==> src/rtl/bus_dev_port.sv <==
// rtl/bus_dev_port.sv - bus device port: FWFT TX queue to arbiter, address-filtered FWFT RX queue
module bus_dev_port #(
  parameter int         pckg_sz   = 16,
  parameter int         depth     = 8,
  parameter logic [7:0] id        = 8'd0,
  parameter logic [7:0] broadcast = 8'b1000_1111
) (
  input  logic                       clk,
  input  logic                       reset,
  input  logic                       wr_en,
  input  logic [pckg_sz-1:0]         wr_data,
  output logic                       tx_full,
  output logic [$clog2(depth):0]     tx_count,
  output logic                       pndng,
  input  logic                       pop,
  output logic [pckg_sz-1:0]         D_pop,
  input  logic                       push,
  input  logic [pckg_sz-1:0]         D_push,
  input  logic                       rx_rd,
  output logic [pckg_sz-1:0]         rx_data,
  output logic                       rx_valid,
  output logic                       ovf_tx,
  output logic                       udf_tx,
  output logic                       ovf_rx,
  output logic [7:0]                 misroute_cnt
);

  localparam int AW = $clog2(depth);
  localparam int CW = AW + 1;
  localparam logic [CW-1:0] DEPTH_C = CW'(depth);
  localparam logic [AW-1:0] PTR_ONE = AW'(1);
  localparam logic [CW-1:0] CNT_ONE = CW'(1);

  // Storage arrays (contents survive reset; only pointers/counts matter)
  logic [pckg_sz-1:0] tx_mem_q [depth];
  logic [pckg_sz-1:0] rx_mem_q [depth];

  // TX queue state
  logic [AW-1:0] tx_wr_ptr_q, tx_wr_ptr_d;
  logic [AW-1:0] tx_rd_ptr_q, tx_rd_ptr_d;
  logic [CW-1:0] tx_count_q,  tx_count_d;
  logic          ovf_tx_q,    ovf_tx_d;
  logic          udf_tx_q,    udf_tx_d;

  // RX queue state
  logic [AW-1:0] rx_wr_ptr_q, rx_wr_ptr_d;
  logic [AW-1:0] rx_rd_ptr_q, rx_rd_ptr_d;
  logic [CW-1:0] rx_count_q,  rx_count_d;
  logic          ovf_rx_q,    ovf_rx_d;
  logic [7:0]    misroute_cnt_q, misroute_cnt_d;

  // Qualified transfer strobes
  logic tx_empty, tx_full_w, tx_pop_ok, tx_wr_ok;
  logic rx_empty, rx_full_w, rx_rd_ok, rx_wr_ok, dest_match;

  // TX queue: accept writes unless full (a same-cycle pop frees a slot), flag misuse
  always_comb begin
    tx_empty    = (tx_count_q == '0);
    tx_full_w   = (tx_count_q == DEPTH_C);
    tx_pop_ok   = pop & ~tx_empty;
    tx_wr_ok    = wr_en & (~tx_full_w | tx_pop_ok);
    tx_wr_ptr_d = tx_wr_ptr_q;
    tx_rd_ptr_d = tx_rd_ptr_q;
    tx_count_d  = tx_count_q;
    ovf_tx_d    = ovf_tx_q;
    udf_tx_d    = udf_tx_q;
    if (tx_wr_ok) begin
      tx_wr_ptr_d = tx_wr_ptr_q + PTR_ONE;
    end
    if (tx_pop_ok) begin
      tx_rd_ptr_d = tx_rd_ptr_q + PTR_ONE;
    end
    case ({tx_wr_ok, tx_pop_ok})
      2'b10:   tx_count_d = tx_count_q + CNT_ONE;
      2'b01:   tx_count_d = tx_count_q - CNT_ONE;
      default: tx_count_d = tx_count_q;
    endcase
    if (wr_en && tx_full_w && !pop) begin
      ovf_tx_d = 1'b1;
    end
    if (pop && tx_empty) begin
      udf_tx_d = 1'b1;
    end
  end

  // RX queue: filter on destination byte, accept if room (a same-cycle read frees a slot)
  always_comb begin
    dest_match     = (D_push[pckg_sz-1 -: 8] == id) || (D_push[pckg_sz-1 -: 8] == broadcast);
    rx_empty       = (rx_count_q == '0);
    rx_full_w      = (rx_count_q == DEPTH_C);
    rx_rd_ok       = rx_rd & ~rx_empty;
    rx_wr_ok       = push & dest_match & (~rx_full_w | rx_rd_ok);
    rx_wr_ptr_d    = rx_wr_ptr_q;
    rx_rd_ptr_d    = rx_rd_ptr_q;
    rx_count_d     = rx_count_q;
    ovf_rx_d       = ovf_rx_q;
    misroute_cnt_d = misroute_cnt_q;
    if (rx_wr_ok) begin
      rx_wr_ptr_d = rx_wr_ptr_q + PTR_ONE;
    end
    if (rx_rd_ok) begin
      rx_rd_ptr_d = rx_rd_ptr_q + PTR_ONE;
    end
    case ({rx_wr_ok, rx_rd_ok})
      2'b10:   rx_count_d = rx_count_q + CNT_ONE;
      2'b01:   rx_count_d = rx_count_q - CNT_ONE;
      default: rx_count_d = rx_count_q;
    endcase
    if (push && dest_match && rx_full_w && !rx_rd_ok) begin
      ovf_rx_d = 1'b1;
    end
    if (push && !dest_match && (misroute_cnt_q != 8'hFF)) begin
      misroute_cnt_d = misroute_cnt_q + 8'd1;
    end
  end

  // Control state register with asynchronous active-low clear
  always_ff @(posedge clk or negedge reset) begin
    if (!reset) begin
      tx_wr_ptr_q    <= '0;
      tx_rd_ptr_q    <= '0;
      tx_count_q     <= '0;
      ovf_tx_q       <= 1'b0;
      udf_tx_q       <= 1'b0;
      rx_wr_ptr_q    <= '0;
      rx_rd_ptr_q    <= '0;
      rx_count_q     <= '0;
      ovf_rx_q       <= 1'b0;
      misroute_cnt_q <= '0;
    end else begin
      tx_wr_ptr_q    <= tx_wr_ptr_d;
      tx_rd_ptr_q    <= tx_rd_ptr_d;
      tx_count_q     <= tx_count_d;
      ovf_tx_q       <= ovf_tx_d;
      udf_tx_q       <= udf_tx_d;
      rx_wr_ptr_q    <= rx_wr_ptr_d;
      rx_rd_ptr_q    <= rx_rd_ptr_d;
      rx_count_q     <= rx_count_d;
      ovf_rx_q       <= ovf_rx_d;
      misroute_cnt_q <= misroute_cnt_d;
    end
  end

  // Packet storage writes at the tail slot of each queue
  always_ff @(posedge clk) begin
    if (tx_wr_ok) begin
      tx_mem_q[tx_wr_ptr_q] <= wr_data;
    end
    if (rx_wr_ok) begin
      rx_mem_q[rx_wr_ptr_q] <= D_push;
    end
  end

  // Fall-through heads are forced to zero when empty, so reset clears them at once
  assign pndng        = ~tx_empty;
  assign tx_full      = tx_full_w;
  assign tx_count     = tx_count_q;
  assign D_pop        = tx_empty ? '0 : tx_mem_q[tx_rd_ptr_q];
  assign rx_valid     = ~rx_empty;
  assign rx_data      = rx_empty ? '0 : rx_mem_q[rx_rd_ptr_q];
  assign ovf_tx       = ovf_tx_q;
  assign udf_tx       = udf_tx_q;
  assign ovf_rx       = ovf_rx_q;
  assign misroute_cnt = misroute_cnt_q;

endmodule

==> config.mk <==
export PLATFORM = ihp-sg13g2
export DESIGN_NAME = bus_dev_port
export DESIGN_NICKNAME = d
export VERILOG_FILES = /design/src/rtl/bus_dev_port.sv
export SDC_FILE = /design/constraint.sdc
export NUM_CORES = 1
export LEC_CHECK = 0
export ABC_CLOCK_PERIOD_IN_PS = 1400
export CAP_MARGIN = 10
export CORE_MARGIN = 20
export CORE_UTILIZATION = 39
export CTS_BUF_LIST = sg13g2_buf_4 sg13g2_buf_8 sg13g2_buf_16
export DETAILED_ROUTE_END_ITERATION = 8
export DONT_BUFFER_PORTS = 1
export PLACE_DENSITY = 0.55
export SLEW_MARGIN = 20
export SYNTH_ARGS = -nofsm -noshare
export SYNTH_HDL_FRONTEND = slang
export SYNTH_SLANG_ARGS = --single-unit
==> constraint.sdc <==
create_clock -name clk -period 1.4 [get_ports clk]
set_clock_uncertainty 0.15 [all_clocks]
set_input_delay 0.14 -clock clk [delete_from_list [all_inputs] [get_ports clk]]
set_output_delay 0.14 -clock clk [all_outputs]
set_load 0.02 [all_outputs]
==> impl_metrics.ini, run 1 <==
[clock_network]
clk_pin_slew_worst_paths_ps = 30
clk_latency_ps = 310
cts_tree = built
root_buffer = buf_8
clockBufferDepth = 3
cts_buffers = 45
h-tree-depth = 3
clock_sinks = 287

[layout]
area_growth_pct = 29.4
fillers = 3227
drive_gt1_frac = 0.189
final_cell_mix = dfrbpq_1 (279), tiehi (256), mux2_1 (227)
final_nets = 1458
final_common_cell = dfrbpq_1
final_cells = 1423
final_core_util = 0.515
diodes = 0
finalInstanceArea_um2 = 31600

[placed_design]
place_area_um2 = 27200
dp.cells = 1297
gp_congestion = 0.488
post-place-ws_ps = -114
hpwl_mm = 30.6
portBuffers = 0

[setup_path]
worstSetupEndpointType = primary output
worst-r2r-cell-count = 9
slowest_stage = mux4_1
critPathMaxFanout = 8
rrSetupSlack_ps = 20
worst_path_most_repeated_cell = buf_8
worst_path_largest_cell_delay_ps = 220
crit_chain = buf_8 -> buf_16 -> mux4_1 -> nand2_2 -> a21oi_2 -> buf_8
critical_path_required_ps = 1110
reg2reg_from = rx_count_q[1]$_DFFE_PN0P_
cp-start-kind = flop
r2r_end = rx_mem_q[0][11]$_DFFE_PP_
critical_path_class = flop to primary output
worst_ep_arrival_time_ps = 1190

[sta]
hold-worst-slack_ps = 53.6
drv_fanout = 0
relSlewSlack = 0.902
finalCritPeriodShare = 1.06
hold_viol_final = 0
worst_slew_pin_slew_ps = 245
maxSlewViolCount = 0
fmax_mhz = 677
layout_min_cycle_time_ps = 1480
fin_ws_ps = -77.3
setup_viol = 32
rsz0062_at_grt = yes
tns_ps = -1410

[die]
start_util = 0.398
row_count = 65
ios = 88
die_height_um = 290
fp.dieW_um = 290
fp.dieArea_um2 = 84300
tap_cells = 0
core-area_um2 = 61400

[route]
num_vias = 8060
drc = 0
wl_metal2_mm = 23.7
routed-wl-metal3_mm = 18.5
routed_wl_mm = 42.6
top_layer = Metal4
ant_nets = 0
dr.first_iter.drc_count = 268
wl_per_cell_um = 29.9
metal4_length_um = 349
avgViaCountPerCell = 5.66
firstDrtPassIters = 4

[pwr]
pwr-share-comb = 0.310
power.share.clock = 0.220
p_int_mw = 25.1
power.total_mw = 31.9
netSwitchingFraction = 0.214
p_per_area_nw_per_um2 = 1010
pwr-share-seq = 0.470
vdd_ir_drop_max_mv = 21.7
switching_power_mw = 6.84
leakagePower_nw = 2130

[min_path]
hp-class = input pin to flop
min-delay-start = push
hold_end = rx_mem_q[3][1]$_DFFE_PP_
hold-path-cell-count = 4

[status]
violations = setup timing
status = finished with violations

[global_route]
grt_max_degree = 32
grt_pass1_wl_mm = 63.5
track_usage = 0.0648
antenna_found_initial = 0
overflow = 0
grt_pass1_vias = 8692

[yosys]
synth.avg_cell_area_um2 = 24.7
netlist-cell-type-count = 35
syn_area_um2 = 24400
synth_ff_type = dfrbpq_1
ys_ff_latch = 287
yosysWarnings = 1
yosysSeqAreaShare = 0.575
synthCells = 990

[flow_run]
maxCapViolations = 0
## how the worst max path moves through the flow
stage	slack, ps	endpoint	from
6_report	-80	rx_data[7]	rx_rd_ptr_q[0]$_DFFE_PN0P_
5_1_grt	-180	D_pop[15]	tx_rd_ptr_q[0]$_DFFE_PN0P_
4_1_cts	-110	D_pop[15]	tx_rd_ptr_q[0]$_DFFE_PN0P_
3_5_place_dp	-110	rx_mem_q[3][7]$_DFFE_PP_	D_push[11]
3_3_place_gp	-100	rx_mem_q[3][6]$_DFFE_PP_	D_push[11]
2_1_floorplan	-30	rx_mem_q[3][10]$_DFFE_PP_	D_push[11]
## logic make-up after synthesis
group,share of synthesized area
multiplexers,0.269
flip-flops,0.575
AND/OR/NAND/NOR,0.0721
buffers and inverters,0.0452
AO/OA/AOI/OAI,0.0285
XOR/XNOR,0.00950
other,0.000297
## metal layers
layer   vias to the layer above  global-route usage
Metal1                     4425                   -
Metal2                     3583               0.159
Metal3                       52               0.105
Metal4                        0                   0
Metal5                        -                   0
## final cells by class
type	count	area [um^2]	share of cell area
Sequential cell	287	14100	0.445
Clock buffer	49	2030	0.0641
Clock inverter	1	5.44	0.000172
Timing Repair Buffer	240	3940	0.125
Inverter	16	107	0.00339
Tie cell	256	1860	0.0588
Multi-Input combinational cell	574	9610	0.304
## power groups by stage
stage / registers (mW) / clock network (mW) / logic (mW)
after floorplan: 14.8 / 0 / 5.86
after detailed placement: 15.1 / 0 / 7.85
after global routing: 15.2 / 7.42 / 10.5
after global placement: 15.1 / 0 / 7.80
after CTS: 15.0 / 7.13 / 9.44
final: 15.0 / 7.02 / 9.89
## worst max-delay path, delay by kind of cell, from the launching register on
family | cells | cell delay [ps]
AND/OR/NAND/NOR | 1 | 70
buffers and inverters | 3 | 290
flip-flops | 1 | 210
multiplexers | 1 | 220
AO/OA/AOI/OAI | 1 | 100
## cell usage after synthesis (3+ instances only)
library cell / count / share of area
a22oi_1: 3 / 0.0013
buf_1: 71 / 0.021
mux4_1: 64 / 0.10
and3_1: 5 / 0.0026
a21oi_1: 44 / 0.016
nor2b_1: 14 / 0.0052
nand4_1: 11 / 0.0049
nand3_1: 12 / 0.0045
nor2_1: 18 / 0.0053
nand2_1: 48 / 0.014
nor3_1: 12 / 0.0045
buf_2: 27 / 0.010
buf_8: 6 / 0.0058
a21o_1: 11 / 0.0057
and4_1: 3 / 0.0018
dfrbpq_1: 287 / 0.58
buf_4: 8 / 0.0048
o21ai_1: 9 / 0.0033
mux2_1: 227 / 0.17
and2_1: 22 / 0.0082
inv_1: 16 / 0.0036
nor4_1: 7 / 0.0031
nand2b_1: 37 / 0.014
xnor2_1: 15 / 0.0089
## what timing repair did
item / 4_1_cts / 5_1_grt
hold buffers: 34 / 0
endpoints found under the setup margin: 96 / 244
pin swaps: 20 / 24
setup buffers: 11 / 22
hold endpoints to repair: 279 / 0
resized for setup: 117 / 75
## registers in the layout, indices dropped and copies added (netlist names)
signal	count
misroute_cnt	8
ovf_rx	1
ovf_tx	1
rx_count_q	4
rx_mem_q	128
rx_rd_ptr_q	3
rx_wr_ptr_q	3
tx_count	4
tx_mem_q	128
tx_rd_ptr_q	3
tx_wr_ptr_q	3
udf_tx	1
No activity file was read; power rests on OpenSTA's default activity.
==> run 2, diff against run 1 <==
--- a/config.mk
+++ b/config.mk
@@ -12,8 +12,10 @@
 export CTS_BUF_LIST = sg13g2_buf_4 sg13g2_buf_8 sg13g2_buf_16
 export DETAILED_ROUTE_END_ITERATION = 8
 export DONT_BUFFER_PORTS = 1
+export HOLD_SLACK_MARGIN = 0.15
 export PLACE_DENSITY = 0.55
 export SLEW_MARGIN = 20
 export SYNTH_ARGS = -nofsm -noshare
 export SYNTH_HDL_FRONTEND = slang
 export SYNTH_SLANG_ARGS = --single-unit
+export TNS_END_PERCENT = 20
==> run 2 against run 1 <==
- clock power up 0.6%
- the flow still finishes with violations (setup timing)
- final area up 1.8%
- setup slack worse by 50 ps
- wire length up 2.2%
- sequential share of layout area down 0.79 points
- worst hold slack better by 23 ps
- die area unchanged
==> impl_metrics.ini, run 2 (synthesized netlist as in run 1, its figures left out) <==
[status]
status = finished with violations
violations = setup timing

[layout]
seq_area_um2 = 14100
final_nets = 1486
fillers = 3178
final_common_cell = dfrbpq_1
drive_gt1_frac = 0.181
final_core_util = 0.524
multiInputGateArea_um2 = 9570
final_cell_mix = dfrbpq_1 (279), tiehi (256), mux2_1 (227)
finalInstanceArea_um2 = 32200
diodes = 0
area_growth_pct = 31.7

[route]
routed_wl_mm = 43.5
wl_per_cell_um = 30.0
dr.first_iter.drc_count = 286
ant_nets = 0
drc = 0
num_vias = 8301
firstDrtPassIters = 4
avgViaCountPerCell = 5.72

[clock_network]
cts_buffers = 45
h-tree-depth = 3
clock_sinks = 287
clk_pin_slew_worst_paths_ps = 30
clk_latency_ps = 300
clockBufferDepth = 3
root_buffer = buf_8
cts_tree = built

[die]
core-area_um2 = 61400
die_height_um = 290
fp.dieW_um = 290
row_count = 65
fp.dieArea_um2 = 84300
ios = 88
tap_cells = 0
start_util = 0.398

[setup_path]
critical_path_required_ps = 1110
worst_path_largest_cell_delay_ps = 210
reg2reg_from = rx_count_q[0]$_DFFE_PN0P_
worst_ep_arrival_time_ps = 1240
critical_path_class = flop to primary output
worstSetupEndpointType = primary output
cp-start-kind = flop
startpoint = tx_rd_ptr_q[0]$_DFFE_PN0P_
critPathMaxFanout = 4
slowest_stage = dfrbpq_2
crit_chain = buf_8 -> buf_8 -> buf_16 -> mux4_1 -> nand2b_1 -> a21oi_2 -> buf_8
worst_path_most_repeated_cell = buf_8

[global_route]
grt_pass1_wl_mm = 65.6
track_usage = 0.0662
antenna_found_initial = 0
overflow = 0
grt_max_degree = 32
grt_pass1_vias = 9120

[pwr]
vdd_ir_drop_max_mv = 33.7
power.total_mw = 31.8
leakagePower_nw = 2110
p_per_area_nw_per_um2 = 987

[min_path]
min-delay-start = D_push[13]
hp-class = input pin to flop

[sta]
relSlewSlack = 0.873
rsz0062_at_grt = yes
hold-worst-slack_ps = 76.2
drv_fanout = 0
hold_viol_final = 0
fin_ws_ps = -127
maxSlewViolCount = 0
finalCritPeriodShare = 1.09
layout_min_cycle_time_ps = 1530
worst_slew_pin_slew_ps = 319
fmax_mhz = 655
tns_ps = -2960
setup_viol = 60

[placed_design]
portBuffers = 0
hpwl_mm = 30.6
gp_congestion = 0.481
place_area_um2 = 27500

[flow_run]
maxCapViolations = 0
## run 2: changes by cell type in the layout (fill, tap and decap cells not counted), sizes merged
cell         previous run  this run
buf                   255       253
dlygate4sd2             0         5
dlygate4sd3            34        59
## run 2: critical path: cells and delay by family, from the launching register on
kind,cells,cell delay [ps]
flip-flops,1,210
multiplexers,1,210
buffers and inverters,4,330
AND/OR/NAND/NOR,1,80
AO/OA/AOI/OAI,1,90
## run 2: path summary, 6_finish.rpt
path	cells after the start	to	slack (ps)
max	7	D_pop[3]	-130
min reg2reg	1	rx_mem_q[1][14]$_DFFE_PP_	140
max reg2reg	9	rx_mem_q[3][8]$_DFFE_PP_	-40
max in group asynchronous	4	tx_count[3]$_DFFE_PN0P_	220
min in group asynchronous	2	rx_rd_ptr_q[2]$_DFFE_PN0P_	340
min	5	rx_mem_q[1][14]$_DFFE_PP_	80
## run 2: cell type report
type / instances / share of cell area
multi-input combinational: 574 / 0.297
inverter: 16 / 0.00299
clock inverter: 1 / 0.000169
sequential: 287 / 0.437
timing repair buffer: 268 / 0.142
clock buffer: 49 / 0.0629
tie: 256 / 0.0577
## run 2: stage by stage
step	instances	setup slack, ps
2_1_floorplan	1245	-35.2
3_3_place_gp	1306	-291
3_5_place_dp	1306	-336
4_1_cts	1425	-181
5_1_grt	1451	-240
6_report	1451	-127
## run 2: metal layers
| metal | part of all wire | routed length [um] | vias to the layer above | GRT usage |
|---|---|---|---|---|
| Metal1 | - | - | 4484 | - |
| Metal3 | 0.42 | 18400 | 96 | 0.103 |
| Metal2 | 0.56 | 24300 | 3718 | 0.168 |
| Metal4 | 0.019 | 825 | 3 | 0.000559 |
| Metal5 | 0.000092 | 4 | - | 0 |
## run 2: repair_timing
item | CTS | global route
pin swaps | 23 | 12
hold endpoints to repair | 318 | 21
hold buffers | 58 | 6
setup endpoints to repair | 215 | 286
setup buffers | 13 | 12
resized for setup | 134 | 61
## run 2: power breakdown
part           switching [mW]  total [mW]  internal, mW
sequential              0.809        15.0          14.2
combinational            3.57        9.75          6.18
clock                    2.45        7.06          4.61
total                    6.83        31.8          24.9
==> run 3, diff against run 2 <==
--- a/config.mk
+++ b/config.mk
@@ -5,7 +5,7 @@
 export SDC_FILE = /design/constraint.sdc
 export NUM_CORES = 1
 export LEC_CHECK = 0
-export ABC_CLOCK_PERIOD_IN_PS = 1400
+export ABC_CLOCK_PERIOD_IN_PS = 1650
 export CAP_MARGIN = 10
 export CORE_MARGIN = 20
 export CORE_UTILIZATION = 39
@@ -13,7 +13,7 @@
 export DETAILED_ROUTE_END_ITERATION = 8
 export DONT_BUFFER_PORTS = 1
 export HOLD_SLACK_MARGIN = 0.15
-export PLACE_DENSITY = 0.55
+export PLACE_DENSITY = 0.53
 export SLEW_MARGIN = 20
 export SYNTH_ARGS = -nofsm -noshare
 export SYNTH_HDL_FRONTEND = slang
==> constraint.sdc (replaced) <==
create_clock -name clk -period 1.65 [get_ports clk]
set_clock_uncertainty 0.15 [all_clocks]
set_input_delay 0.165 -clock clk [delete_from_list [all_inputs] [get_ports clk]]
set_output_delay 0.165 -clock clk [all_outputs]
set_load 0.05 [all_outputs]
==> run 3 against run 2 <==
- the flow now finishes without violations
- clock power decreased by 16%
- critical path type is now input pin to flop
- global-route usage decreased by 0.19 points
- via count decreased by 2.7%
- wire length decreased by 3.3%
- combinational power decreased by 15%
- register-to-register slack improved by 97 ps
- non-clock buffer count decreased by 24
- final area decreased by 4.2%
==> impl_metrics.ini, run 3 (synthesized netlist as in run 1, its figures left out) <==
[flow_run]
maxCapViolations = 0

[min_path]
hp-class = flop to flop
hold_end = rx_mem_q[7][14]$_DFFE_PP_
min-delay-start = rx_mem_q[7][14]$_DFFE_PP_
hold-path-cell-count = 1

[setup_path]
worst_ep_arrival_time_ps = 1620
reg2reg_from = tx_count[2]$_DFFE_PN0P_
cp_top_family = buffers and inverters
slowest_stage = dlygate4sd3_1
r2r_end = tx_count[0]$_DFFE_PN0P_
critPathMaxFanout = 8
cp-start-kind = input pin
worst-r2r-cell-count = 8
rrSetupSlack_ps = 60
worst_path_most_repeated_cell = nand3_1
critical_path_required_ps = 1680
critical_path_class = input pin to flop
worstSetupEndpointType = flop
crit_chain = dlygate4sd3_1 -> inv_2 -> nand3_1 -> nand3_1 -> nor4_1 -> buf_4 -> buf_8 -> mux2_1
critPathBufInv = 4
worst_path_largest_cell_delay_ps = 420
startpoint = rx_rd

[die]
fp.dieW_um = 290
tap_cells = 0
start_util = 0.398
row_count = 65
die_height_um = 290
core-area_um2 = 61400
ios = 88
fp.dieArea_um2 = 84300

[sta]
layout_min_cycle_time_ps = 1590
rsz0062_at_grt = yes
setup_viol = 0
drv_fanout = 0
maxSlewViolCount = 0
hold_viol_final = 0
finalCritPeriodShare = 0.966
fmax_mhz = 628
hold-worst-slack_ps = 146
relSlewSlack = 0.817
worst_slew_pin_slew_ps = 459
fin_ws_ps = 56.7

[pwr]
pwr-share-comb = 0.306
p_per_area_nw_per_um2 = 873
leakagePower_nw = 2150
vdd_ir_drop_max_mv = 10.6
p_int_mw = 20.7
netSwitchingFraction = 0.230
power.share.clock = 0.221
switching_power_mw = 6.21
pwr-share-seq = 0.473
power.total_mw = 26.9

[global_route]
track_usage = 0.0643
overflow = 0
grt_max_degree = 32
grt_pass1_wl_mm = 63.6
grt_pass1_vias = 8879
antenna_found_initial = 0

[placed_design]
post-place-ws_ps = 19.7
dp.cells = 1282
gp_congestion = 0.483
hpwl_mm = 30.4
portBuffers = 0

[route]
wl_per_cell_um = 29.5
firstDrtPassIters = 4
drc = 0
num_vias = 8077
ant_nets = 0
avgViaCountPerCell = 5.66
dr.first_iter.drc_count = 323
routed_wl_mm = 42.1

[clock_network]
clk_latency_ps = 310
clockBufferDepth = 3
cts_buffers = 45
cts_tree = built
root_buffer = buf_8
h-tree-depth = 3
clk_pin_slew_worst_paths_ps = 30
clock_sinks = 287

[layout]
area_growth_pct = 26.3
final_cell_mix = dfrbpq_1 (285), tiehi (256), mux2_1 (227)
final_common_cell = dfrbpq_1
drive_gt1_frac = 0.122
final_cells = 1427
diodes = 0
final_nets = 1462

[status]
status = finished, final reports clean
run 3: metrics by stage:
stage | utilization | instance area [um^2] | TNS, ps
global placement | 0.441 | 27100 | 0
detailed placement | 0.441 | 27100 | 0
CTS | 0.495 | 30400 | -167
global route | 0.502 | 30900 | -750
floorplan | - | 26300 | 0
finish | 0.502 | 30900 | 0
run 3: worst reg2reg max path, delay by kind of cell (launching register included):
kind | cells | stage delay, ps
XOR/XNOR | 1 | 90
AND/OR/NAND/NOR | 2 | 240
AO/OA/AOI/OAI | 2 | 140
flip-flops | 1 | 190
buffers and inverters | 3 | 660
run 3: repair_timing:
item | CTS | global route
setup buffers | 1 | 13
pin swaps | 2 | 7
resized for setup | 22 | 46
hold buffers | 71 | 0
endpoints found under the setup margin | 34 | 171
hold endpoints to repair | 317 | 0
run 3: worst max path at each step:
stage,cells after the start,slack [ps],end
6_report,8,60,rx_mem_q[1][7]$_DFFE_PP_
5_1_grt,5,-40,rx_data[1]
4_1_cts,5,-40,rx_data[10]
3_5_place_dp,6,20,rx_mem_q[7][4]$_DFFE_PP_
3_3_place_gp,6,30,rx_mem_q[7][3]$_DFFE_PP_
2_1_floorplan,5,20,rx_data[10]
run 3: final cells by class:
cell class,instances,area [um^2]
Inverter,16,88.9
Sequential cell,287,14100
Multi-Input combinational cell,574,9380
Fill cell,3272,30600
Clock buffer,49,2030
Timing Repair Buffer,244,3440
Clock inverter,1,5.44
Tie cell,256,1860
run 3: power by group through the flow:
stage / Sequential [mW] / Clock [mW] / Combinational [mW]
floorplan: 12.7 / 0 / 5.40
global placement: 12.8 / 0 / 7.58
detailed placement: 12.8 / 0 / 7.61
CTS: 12.8 / 6.07 / 7.99
global route: 12.9 / 6.29 / 8.76
finish: 12.7 / 5.96 / 8.24
run 3: routing by layer:
layer	vias up	track usage	wire length (um)
Metal5	-	0	2
Metal4	2	0.000102	196
Metal3	48	0.104	18300
Metal2	3597	0.159	23600
Metal1	4430	-	-
